--- src/rtl/bypass_crossfader.sv ---
// Gain-ramped dry/wet crossfader for effect bypass switching.
// Optional BYPASS_CROSSFADER_ROUND_EN: round half up before the output shift.
module bypass_crossfader #(
  parameter int DW        = 24,
  parameter int RAMP_LOG2 = 8
) (
  input  logic                 clk_i,
  input  logic                 rst_n_i,
  input  logic                 sample_tick_i,
  input  logic                 enable_i,
  input  logic signed [DW-1:0] dry_i,
  input  logic signed [DW-1:0] wet_i,
  output logic signed [DW-1:0] data_o,
  output logic                 fading_o
);

  localparam int GW = RAMP_LOG2 + 1;
  localparam int AW = DW + RAMP_LOG2 + 2;
  localparam logic [GW-1:0] G_MAX = GW'(1) << RAMP_LOG2;
  localparam logic [GW-1:0] G_ZERO = '0;

  typedef enum logic [1:0] {
    DRY,
    FADE_IN,
    WET,
    FADE_OUT
  } state_t;

  state_t          state_q;
  state_t          state_d;
  logic [GW-1:0]   g_q;
  logic [GW-1:0]   g_d;
  logic [GW-1:0]   g_up;
  logic [GW-1:0]   g_dn;
  state_t          st_up;
  state_t          st_dn;

  // Saturating step candidates; the FSM picks one direction per tick.
  assign g_up  = (g_q == G_MAX)  ? g_q : g_q + GW'(1);
  assign g_dn  = (g_q == G_ZERO) ? g_q : g_q - GW'(1);
  assign st_up = (g_up == G_MAX)  ? WET : FADE_IN;
  assign st_dn = (g_dn == G_ZERO) ? DRY : FADE_OUT;

  always_comb begin
    state_d = state_q;
    g_d     = g_q;
    if (sample_tick_i) begin
      unique case (state_q)
        DRY: begin
          if (enable_i) begin
            g_d     = g_up;
            state_d = st_up;
          end
        end
        WET: begin
          if (!enable_i) begin
            g_d     = g_dn;
            state_d = st_dn;
          end
        end
        FADE_IN, FADE_OUT: begin
          if (enable_i) begin
            g_d     = g_up;
            state_d = st_up;
          end else begin
            g_d     = g_dn;
            state_d = st_dn;
          end
        end
        default: begin
          g_d     = G_ZERO;
          state_d = DRY;
        end
      endcase
    end
  end

  logic [GW-1:0]          g_inv;
  logic signed [AW-1:0]   dry_x;
  logic signed [AW-1:0]   wet_x;
  logic signed [AW-1:0]   gd_x;
  logic signed [AW-1:0]   gw_x;
  logic signed [AW-1:0]   prod;
  logic signed [AW-1:0]   acc;
  logic signed [DW-1:0]   data_d;

  assign g_inv = G_MAX - g_d;
  assign dry_x = AW'(dry_i);
  assign wet_x = AW'(wet_i);
  assign gd_x  = $signed(AW'(g_inv));
  assign gw_x  = $signed(AW'(g_d));
  assign prod  = dry_x * gd_x + wet_x * gw_x;

`ifdef BYPASS_CROSSFADER_ROUND_EN
  localparam logic signed [AW-1:0] RND = AW'(1) <<< (RAMP_LOG2 - 1);
  assign acc = prod + RND;
`else
  assign acc = prod;
`endif

  assign data_d = DW'(acc >>> RAMP_LOG2);

  always_ff @(posedge clk_i or negedge rst_n_i) begin
    if (!rst_n_i) begin
      state_q  <= DRY;
      g_q      <= '0;
      data_o   <= '0;
      fading_o <= 1'b0;
    end else begin
      state_q <= state_d;
      g_q     <= g_d;
      if (sample_tick_i) begin
        data_o   <= data_d;
        fading_o <= (state_d == FADE_IN) || (state_d == FADE_OUT);
      end
    end
  end

endmodule
--- config.mk ---
export PLATFORM = asap7
export DESIGN_NAME = bypass_crossfader
export DESIGN_NICKNAME = d
export VERILOG_FILES = /design/src/rtl/bypass_crossfader.sv
export SDC_FILE = /design/constraint.sdc
export NUM_CORES = 1
export LEC_CHECK = 0
export BUFFER_PORTS_ARGS = -buffer_cell BUFx3_ASAP7_75t_R
export CORE_AREA = 1 1 27.4 21.1
export CORNER = BC
export DETAILED_ROUTE_END_ITERATION = 10
export DIE_AREA = 0 0 28.4 22.1
export PLACE_DENSITY = 0.68
export SYNTH_ARGS = -nofsm -noshare
export SYNTH_HDL_FRONTEND = slang
export SYNTH_SLANG_ARGS = --single-unit
--- constraint.sdc ---
# times in ps, capacitances in fF
create_clock -name clk_i -period 2180 [get_ports clk_i]
set_input_delay 218 -clock clk_i [delete_from_list [all_inputs] [get_ports clk_i]]
set_output_delay 218 -clock clk_i [all_outputs]
set_load 0.5 [all_outputs]
==> results.txt, run 1 <==
run status -> complete, no violations
Post-layout nets -> 2872
WP data arrival -> 1270 ps
H-tree depth -> 2
overall routed net length -> 6010 um
max-slew violation count -> 0
number of vias per cell -> 7.20
Max Root-Sink Buffers -> 2
gate count after technology mapping -> 2463
worst clock skew on the final layout -> 2.91 ps
Port Buffers -> 76
commonest non-fill, non-tap cells in the layout -> 724 x INVx1, 378 x FAx1, 310 x AND2x2
DRT antenna net count -> 0
area share of the leading cell type in the synthesized netlist -> 29.8%
delay contributed by the slowest stage of the critical path -> 96 ps
Final HPWL DP -> 4870 um
required time reported for the critical path endpoint -> 2203 ps
end of the critical path -> data_o[15]
most area-consuming cells after synthesis -> FAx1 30%, INVx1 12%, AND2x2 10%, XNOR2x2 7.7%, DFFASRHQNx1 5.3%
largest area contributor in the synthesized netlist -> FAx1
accumulated negative setup slack -> 0 ps
clock root cell -> BUFx8
main combinational cell family by area after synthesis -> adder cells
setup bufs post-CTS -> 0
ports placed on the boundary -> 77
GR Layer Usage M4 -> 3.89%
count of endpoints failing hold in the final timing report -> 0
max-cap violation count -> 0
first-pass GRT wire length -> 9620 um
Iter 0 DRT Violations -> 439
minimum period implied by the final worst setup slack -> 1247 ps
adder-cell area share of the yosys netlist -> 31.6%
DRC -> 0
xor/xnor cell area share of the yosys netlist -> 10.5%
kind of start point of the critical path -> input pin
M2 capacity usage during global routing -> 29.9%
most instantiated flip-flop cell in the synthesis netlist -> DFFASRHQNx1
busiest layer in global routing -> M2
weighted congestion reported at the end of routability-driven placement -> 0.607
CTS clock-pin slew for the worst setup and hold paths -> 12 ps
Ys Warns -> 1
synthesized-area fraction occupied by ao, oa, aoi and oai cells -> 10.3%
largest net degree at the start of global routing -> 57
Pre-antenna DRT Iters -> 4
Max Clk Rate -> 802 MHz
clock tree from TritonCTS -> done
commonest non-fill, non-tap cell in the layout -> INVx1
standard-cell row count -> 74
CTS Buf Count -> 5
Std-Cell Core Area -> 527 um^2
detailed-route wire length per cell -> 2.28 um
M3 capacity usage during global routing -> 23.2%
Max stage delay cell, worst path -> FAx1
path depth of the worst reg2reg path -> 31
maximum fanout along the worst path -> 35
total global-route track usage -> 12.0%
Die Width -> 28.4 um
final number of setup-violating endpoints -> 0
share of synthesized flip-flops with an asynchronous set or reset -> 100%
total of flip-flops plus latches after synthesis -> 36
synthesis-to-layout area growth -> 1.82%
grt ovf -> 0
worst r2r src -> g_q[0]
pin slew with the least headroom to its limit -> 207 ps
average cell area after synthesis -> 0.105 um^2
via count -> 18900
Setup crit end kind -> register
synthesized-area fraction occupied by and/or/nand/nor cells -> 25.9%
unrepaired setup endpoints after global routing -> false
number of global-route vias before repair -> 18000
worst reg2reg path endpoint -> data_o[15]
Reg2Reg Setup Slack -> 1063 ps
Vert. Die Dim -> 22.1 um
CTS hold repair buffers -> 0
insertion delay to the later sink of the worst-skew pair -> 38 ps
count of cell types in the netlist -> 44
number of diodes -> 0
combined area of all synthesized cells -> 259 um^2
# resized after CTS -> 0
die area -> 628 um^2
Relative slew margins -> 35.3%
post-route fraction of the period consumed by the critical path -> 57.2%
sequential cell area fraction in the yosys report -> 5.27%
proportion of layout cells with a drive suffix above 1 -> 30.8%
launching instance or port of the critical path -> enable_i
Hold WC Path Type -> reg2reg
effective utilization at floorplan -> 49.2%
critical path class -> in2reg
Clock Sink Count -> 36
==> through the flow <==
step,utilization (%),setup WS [ps],area (um^2),hold WS [ps],std cells
final,50.1,933,264,40.1,2629
after global routing,50.1,911,264,40.7,2629
after CTS,50.1,953,264,40.2,2629
after detailed placement,49.8,913,262,39.4,2621
after global placement,49.8,936,262,39.3,2621
after floorplan,-,1121,260,37.5,2498
==> cell families after synthesis <==
| family | count (synthesis) |
|---|---|
| buffers and inverters | 870 |
| and+or+nand+nor | 743 |
| adders and majority gates | 414 |
| AOI/OAI and AO/OA | 229 |
| xor gates and xnor gates | 170 |
| DFF | 36 |
| other | 1 |
==> flip-flops by register name, indices dropped and copies added, names as in the netlist <==
signal	flops
state_q	2
g_q	9
data_o	24
fading_o	1
==> how the worst min path moves through the flow <==
stage / from / end / slack [ps] / cells past startpoint
after floorplan: fading_o / fading_o / 37 / 1
after detailed placement: fading_o / fading_o / 39 / 1
final: fading_o / fading_o / 40 / 1
after CTS: fading_o / fading_o / 40 / 1
after global placement: fading_o / fading_o / 39 / 1
after global routing: fading_o / fading_o / 41 / 1
==> layer usage <==
| metal | share of wire [%] | wire length [um] |
|---|---|---|
| M7 | 0 | 0 |
| M3 | 47 | 2850 |
| M4 | 16 | 938 |
| M6 | 0 | 0 |
| M2 | 35 | 2100 |
| M5 | 2.0 | 121 |
==> critical path, delay by kind of cell <==
kind | cells | cell delay [ps]
adder cells (fa/ha/maj) | 7 | 318
buffers and inverters | 9 | 227
AND/OR/NAND/NOR | 8 | 189
AO/OA/AOI/OAI | 6 | 186
XOR/XNOR | 3 | 108
==> synth_stat cells (all sizes together) (17+ instances only) <==
cell       number
NAND2         147
INV           726
OA211          22
NOR2           18
BUF           144
OR3            43
OR2            30
OAI21          17
OA21           76
AND2          310
AND4           27
AOI21          19
FA            378
XOR2           45
AO21           47
AND3          128
MAJ            36
XNOR2         125
DFFASRHQN      36
==> layout make-up <==
type                       instances  area [um^2]
clock inverter                     2        0.160
tie                               36         1.57
timing repair buffer              81         7.09
multi-input combinational       1556          203
tap                              186         5.42
clock buffer                       6         1.11
fill                            2856          263
inverter                         726         31.8
sequential                        36         13.6
Power of run 1 is left out: the tool's default activity adds up to more than one toggle a clock period on the data nets, which glitch-free logic cannot reach.
==> run 2, diff against run 1 <==
==> constraint.sdc (replaced) <==
# times in ps, capacitances in fF
create_clock -name clk_i -period 1190 [get_ports clk_i]
set_input_delay 119 -clock clk_i [delete_from_list [all_inputs] [get_ports clk_i]]
set_output_delay 119 -clock clk_i [all_outputs]
set_load 0.5 [all_outputs]
==> run 2 against run 1 <==
Net effect: final cell count rose by 0.38%; wire length rose by 1.5%; critical path depth rose by 1; final area rose by 0.38%; worst hold slack got worse by 1.1 ps; core utilization rose by 0.19 points; register-to-register slack got worse by 930 ps; count of clock-buffer cells in the layout did not move; via count rose by 0.86%; first-iteration DRC count rose by 2.1%; sequential cell count did not move; critical endpoint is now data_o[20].
==> results.txt, run 2 (synthesis gave the netlist of run 1 again) <==
Top Registers -> data_o (24), g_q (9), state_q (2)
Post-layout nets -> 2882 (+0.35%)
proportion of layout cells with a drive suffix above 1 -> 31.1% (+0.28 points)
path depth of the worst reg2reg path -> 33 (+6.5%)
depth of the worst hold-timing path -> 1 (unchanged)
Setup crit end kind -> register
M3 capacity usage during global routing -> 23.4% (+0.27 points)
grt ovf -> 0 (unchanged)
CTS Buf Count -> 5 (unchanged)
final number of setup-violating endpoints -> 0 (unchanged)
count of endpoints failing hold in the final timing report -> 0 (unchanged)
detailed-route wire length per cell -> 2.31 um (+1.1%)
Die Width -> 28.4 um (unchanged)
die area -> 628 um^2 (unchanged)
area of the multi-input gates -> 203 um^2 (unchanged)
CTS hold repair buffers -> 0 (unchanged)
setup bufs post-CTS -> 0 (unchanged)
total global-route track usage -> 12.1% (+0.12 points)
Max Clk Rate -> 918 MHz
Final HPWL DP -> 4970 um (+2.0%)
via count -> 19100 (+0.86%)
first-pass GRT wire length -> 9720 um (+1.1%)
GR Layer Usage M4 -> 4.07% (+0.18 points)
standard-cell row count -> 74 (unchanged)
number of flip-flops in the largest register -> 24 (unchanged)
worst clock skew on the final layout -> 2.29 ps (-0.619 ps)
DRC -> 0 (unchanged)
Pre-antenna DRT Iters -> 4 (unchanged)
max-slew violation count -> 0 (unchanged)
overall routed net length -> 6100 um (+1.5%)
Hold Path Origin -> fading_o
CP dominant cell by count -> FAx1
kind of start point of the critical path -> input pin
insertion delay to the later sink of the worst-skew pair -> 38 ps (about the same)
H-tree depth -> 2 (unchanged)
max-cap violation count -> 0 (unchanged)
run status -> complete, no violations
Std-Cell Core Area -> 527 um^2 (unchanged)
Max Root-Sink Buffers -> 2 (unchanged)
Reg area -> 13.6 um^2 (unchanged)
Relative slew margins -> 56.8% (+21 points)
weighted congestion reported at the end of routability-driven placement -> 0.623 (+2.6%)
effective utilization at floorplan -> 49.2% (unchanged)
Reg2Reg Setup Slack -> 128 ps (-935 ps)
CTS clock-pin slew for the worst setup and hold paths -> 12 ps (about the same)
Clock Sink Count -> 36 (unchanged)
destination of the worst hold path -> fading_o
minimum period implied by the final worst setup slack -> 1089 ps
commonest non-fill, non-tap cells in the layout -> 724 x INVx1, 378 x FAx1, 310 x AND2x2
worst reg2reg path endpoint -> data_o[20]
maximum fanout along the worst path -> 30 (-14%)
Max stage delay cell, worst path -> FAx1
unrepaired setup endpoints after global routing -> false
number of vias per cell -> 7.23 (+0.47%)
post-route fraction of the period consumed by the critical path -> 91.5%
Port Buffers -> 76 (unchanged)
required time reported for the critical path endpoint -> 1214 ps (-989 ps)
critical path class -> in2reg
# resized after CTS -> 0 (unchanged)
clock root cell -> BUFx8
commonest non-fill, non-tap cell in the layout -> INVx1
M2 capacity usage during global routing -> 30.0% (+0.17 points)
number of global-route vias before repair -> 18300 (+1.7%)
worst r2r src -> g_q[0]
synthesis-to-layout area growth -> 2.21%
Iter 0 DRT Violations -> 448 (+2.1%)
number of diodes -> 0 (unchanged)
WP data arrival -> 1113 ps (-156 ps)
clock tree from TritonCTS -> done
DRT antenna net count -> 0 (unchanged)
Vert. Die Dim -> 22.1 um (unchanged)
busiest layer in global routing -> M2
ports placed on the boundary -> 77 (unchanged)
Hold WC Path Type -> reg2reg
fillcell total -> 2815 (-1.4%)
pin slew with the least headroom to its limit -> 138 ps (-68.7 ps)
accumulated negative setup slack -> 0 ps (unchanged)
delay contributed by the slowest stage of the critical path -> 64 ps (-32 ps)
largest net degree at the start of global routing -> 56 (-1.8%)
largest register by flop count -> data_o
-- run 2: cell types whose count changed in the layout (fill, tap and decap cells not counted), sizes merged --
| cell | before | now |
|---|---|---|
| BUF | 87 | 97 |
-- run 2: worst max-delay path by stage --
stage	from	end	slack, ps	cells past startpoint
final	enable_i	data_o[20]	101	34
after global routing	enable_i	data_o[23]	70	35
after global placement	enable_i	data_o[16]	100	34
after CTS	enable_i	data_o[20]	120	34
after floorplan	enable_i	data_o[23]	230	36
after detailed placement	enable_i	data_o[20]	82	34
-- run 2: routing by layer --
layer | routed length (um) | up-vias
M2 | 2150 | 11000
M4 | 936 | 132
M7 | 2 | -
M5 | 127 | 2
M6 | 0 | 2
M1 | - | 6373
M3 | 2880 | 1591
-- run 2: area by class of cell --
class	instances	area share (%)
multi-input cells	1556	76.7
inverters	726	12.0
flip-flops and latches	36	5.16
repair buffers	91	3.05
well taps	186	2.05
tie cells	36	0.595
clock buffers	6	0.419
clock inverters	2	0.0606
-- run 2: through the flow --
| step | setup slack (ps) | instances | cell area (um^2) | hold WS, ps | util, % |
|---|---|---|---|---|---|
| after CTS | 120 | 2639 | 265 | 39.1 | 50.3 |
| final | 101 | 2639 | 265 | 39.0 | 50.3 |
| after global routing | 69.9 | 2639 | 265 | 40.0 | 50.3 |
| after detailed placement | 82.0 | 2631 | 263 | 38.9 | 50.0 |
| after floorplan | 230 | 2498 | 260 | 37.5 | - |
| after global placement | 100 | 2631 | 263 | 38.6 | 50.0 |
-- run 2: critical path, delay by kind of cell --
family	cells	cell delay, ps
AOI/OAI and AO/OA	5	127
and+or+nand+nor	9	198
buffers and inverters	8	202
xor gates and xnor gates	3	108
adders and majority gates	9	336
Power of run 2 is left out for the same reason.
==> run 3, diff against run 2 <==
--- a/config.mk
+++ b/config.mk
@@ -10,7 +10,7 @@
 export CORNER = BC
 export DETAILED_ROUTE_END_ITERATION = 10
 export DIE_AREA = 0 0 28.4 22.1
-export PLACE_DENSITY = 0.68
+export PLACE_DENSITY = 0.71
 export SYNTH_ARGS = -nofsm -noshare
 export SYNTH_HDL_FRONTEND = slang
 export SYNTH_SLANG_ARGS = --single-unit
==> constraint.sdc (replaced) <==
# times in ps, capacitances in fF
create_clock -name clk_i -period 964 [get_ports clk_i]
set_input_delay 96.4 -clock clk_i [delete_from_list [all_inputs] [get_ports clk_i]]
set_output_delay 96.4 -clock clk_i [all_outputs]
set_load 0.5 [all_outputs]
==> run 3 against run 2 <==
Net effect: first-iteration DRC count is 28% higher; clock skew is 0.58 ps higher; global-route usage is 0.060 points higher; count of clock-buffer cells in the layout is 1 higher; register-to-register slack worse by 110 ps; die area stayed put; worst hold slack better by 0.52 ps; via count is 0.18% higher; largest cell class unchanged.
==> results.txt, run 3 (synthesis gave the netlist of run 1 again) <==
post-route fraction of the period consumed by the critical path -> 97.9%
Clock Sink Count -> 36 (unchanged)
Relative slew margins -> 58.8% (+2.0 points)
die area -> 628 um^2 (unchanged)
largest register by flop count -> data_o
proportion of layout cells with a drive suffix above 1 -> 32.8% (+1.7 points)
worst clock skew on the final layout -> 2.87 ps (+0.579 ps)
first-pass GRT wire length -> 9760 um (+0.41%)
effective utilization at floorplan -> 49.2% (unchanged)
pin slew with the least headroom to its limit -> 132 ps (-6.40 ps)
Placed Cells incl. Taps -> 2657 (+0.99%)
synthesis-to-layout area growth -> 4.54%
CP dominant cell by count -> FAx1
DRC -> 0 (unchanged)
Port Buffers -> 76 (unchanged)
delay contributed by the slowest stage of the critical path -> 66 ps (about the same)
final cell count without fillers -> 2702 (+2.4%)
Buffers & Inverters on Critical Path -> 8 (unchanged)
Hold WC Path Type -> reg2reg
WP data arrival -> 968 ps (-146 ps)
required time reported for the critical path endpoint -> 987 ps (-226 ps)
Max Clk Rate -> 1060 MHz
DRT antenna net count -> 0 (unchanged)
max-cap violation count -> 0 (unchanged)
unrepaired setup endpoints after global routing -> false
area of the multi-input gates -> 203 um^2 (unchanged)
grt ovf -> 0 (unchanged)
Pre-antenna DRT Iters -> 4 (unchanged)
total global-route track usage -> 12.1% (+0.060 points)
minimum period implied by the final worst setup slack -> 944 ps
commonest non-fill, non-tap cells in the layout -> 724 x INVx1, 378 x FAx1, 310 x AND2x2
number of flip-flops in the largest register -> 24 (unchanged)
Vert. Die Dim -> 22.1 um (unchanged)
CTS hold repair buffers -> 0 (unchanged)
fillcell total -> 2753 (-2.2%)
accumulated negative setup slack -> 0 ps (unchanged)
number of global-route vias before repair -> 18500 (+0.76%)
cell family with most CP delay -> adder cells
placement-stage worst setup slack -> -21.5 ps (-104 ps)
# resized after CTS -> 0 (unchanged)
Post-layout nets -> 2945 (+2.2%)
largest net degree at the start of global routing -> 56 (unchanged)
clock root cell -> BUFx8
count of endpoints failing hold in the final timing report -> 0 (unchanged)
CTS Buf Count -> 5 (unchanged)
final number of setup-violating endpoints -> 0 (unchanged)
critical path class -> in2reg
clock tree from TritonCTS -> done
commonest non-fill, non-tap cell in the layout -> INVx1
weighted congestion reported at the end of routability-driven placement -> 0.656 (+5.2%)
H-tree depth -> 2 (unchanged)
Top Registers -> data_o (24), g_q (9), state_q (2)
CTS clock-pin slew for the worst setup and hold paths -> 12 ps (about the same)
detailed-route wire length per cell -> 2.25 um (-2.6%)
maximum fanout along the worst path -> 14 (-53%)
standard-cell row count -> 74 (unchanged)
via count -> 19100 (+0.18%)
max-slew violation count -> 0 (unchanged)
smallest setup slack after layout -> 19.9 ps (-80.7 ps)
run status -> complete, no violations
number of vias per cell -> 7.08 (-2.2%)
Iter 0 DRT Violations -> 575 (+28%)
Max Root-Sink Buffers -> 2 (unchanged)
Reg area -> 13.6 um^2 (unchanged)
kind of start point of the critical path -> input pin
number of diodes -> 0 (unchanged)
insertion delay to the later sink of the worst-skew pair -> 38 ps (about the same)
ports placed on the boundary -> 77 (unchanged)
Setup crit end kind -> register
Max stage delay cell, worst path -> FAx1
Die Width -> 28.4 um (unchanged)
Std-Cell Core Area -> 527 um^2 (unchanged)
overall routed net length -> 6080 um (-0.25%)
Final HPWL DP -> 5030 um (+1.3%)
==> run 3: cell count changes in the layout (fill, tap and decap cells not counted) <==
cell,previous run,this run
BUFx6f,2,8
INVx5,0,1
BUFx12,1,2
INVx4,1,0
INVx3,2,1
BUFx3,89,146
==> run 3: repair_timing <==
item	in CTS	in global routing
pin swaps	2	12
endpoints found under the setup margin	2	12
setup buffers	5	32
gates cloned	0	0
==> run 3: worst paths after layout <==
path                           from          to  slack (ps)  cells after the start
max                        enable_i  data_o[23]          20                     34
min                        fading_o    fading_o          40                      1
max reg2reg                  g_q[4]  data_o[23]          23                     29
min reg2reg                fading_o    fading_o          40                      1
max in group asynchronous   rst_n_i  data_o[10]         874                      1
min in group asynchronous   rst_n_i    fading_o          66                      1
==> run 3: final cells by class <==
| type | count | share of cell area, % |
|---|---|---|
| multi-input combinational | 1556 | 74.9 |
| clock inverter | 1 | 0.0377 |
| inverter | 726 | 11.7 |
| tie | 36 | 0.582 |
| tap | 186 | 2.00 |
| timing repair buffer | 154 | 5.15 |
| clock buffer | 7 | 0.496 |
| sequential | 36 | 5.04 |
==> run 3: metrics by stage <==
stage                     hold WS, ps  utilization (%)  instance area [um^2]
after floorplan                  37.5                -                   260
after global placement           39.4             50.5                   266
after detailed placement         39.3             50.5                   266
after CTS                        40.0             50.8                   268
after global routing             41.5             51.4                   271
final                            39.5             51.4                   271
==> run 3: metal layers <==
layer  up-vias  wire (um)  share of wire [%]  global-route usage [%]
M2       10700       1950                 32                    29.4
M1        6498          -                  -                       -
M7           -          0                  0                       0
M4         123       1160                 19                    5.39
M3        1769       2820                 46                    23.0
M5           2        140                2.3                    1.79
M6           0          1              0.016                       0
Power of run 3 is left out for the same reason.
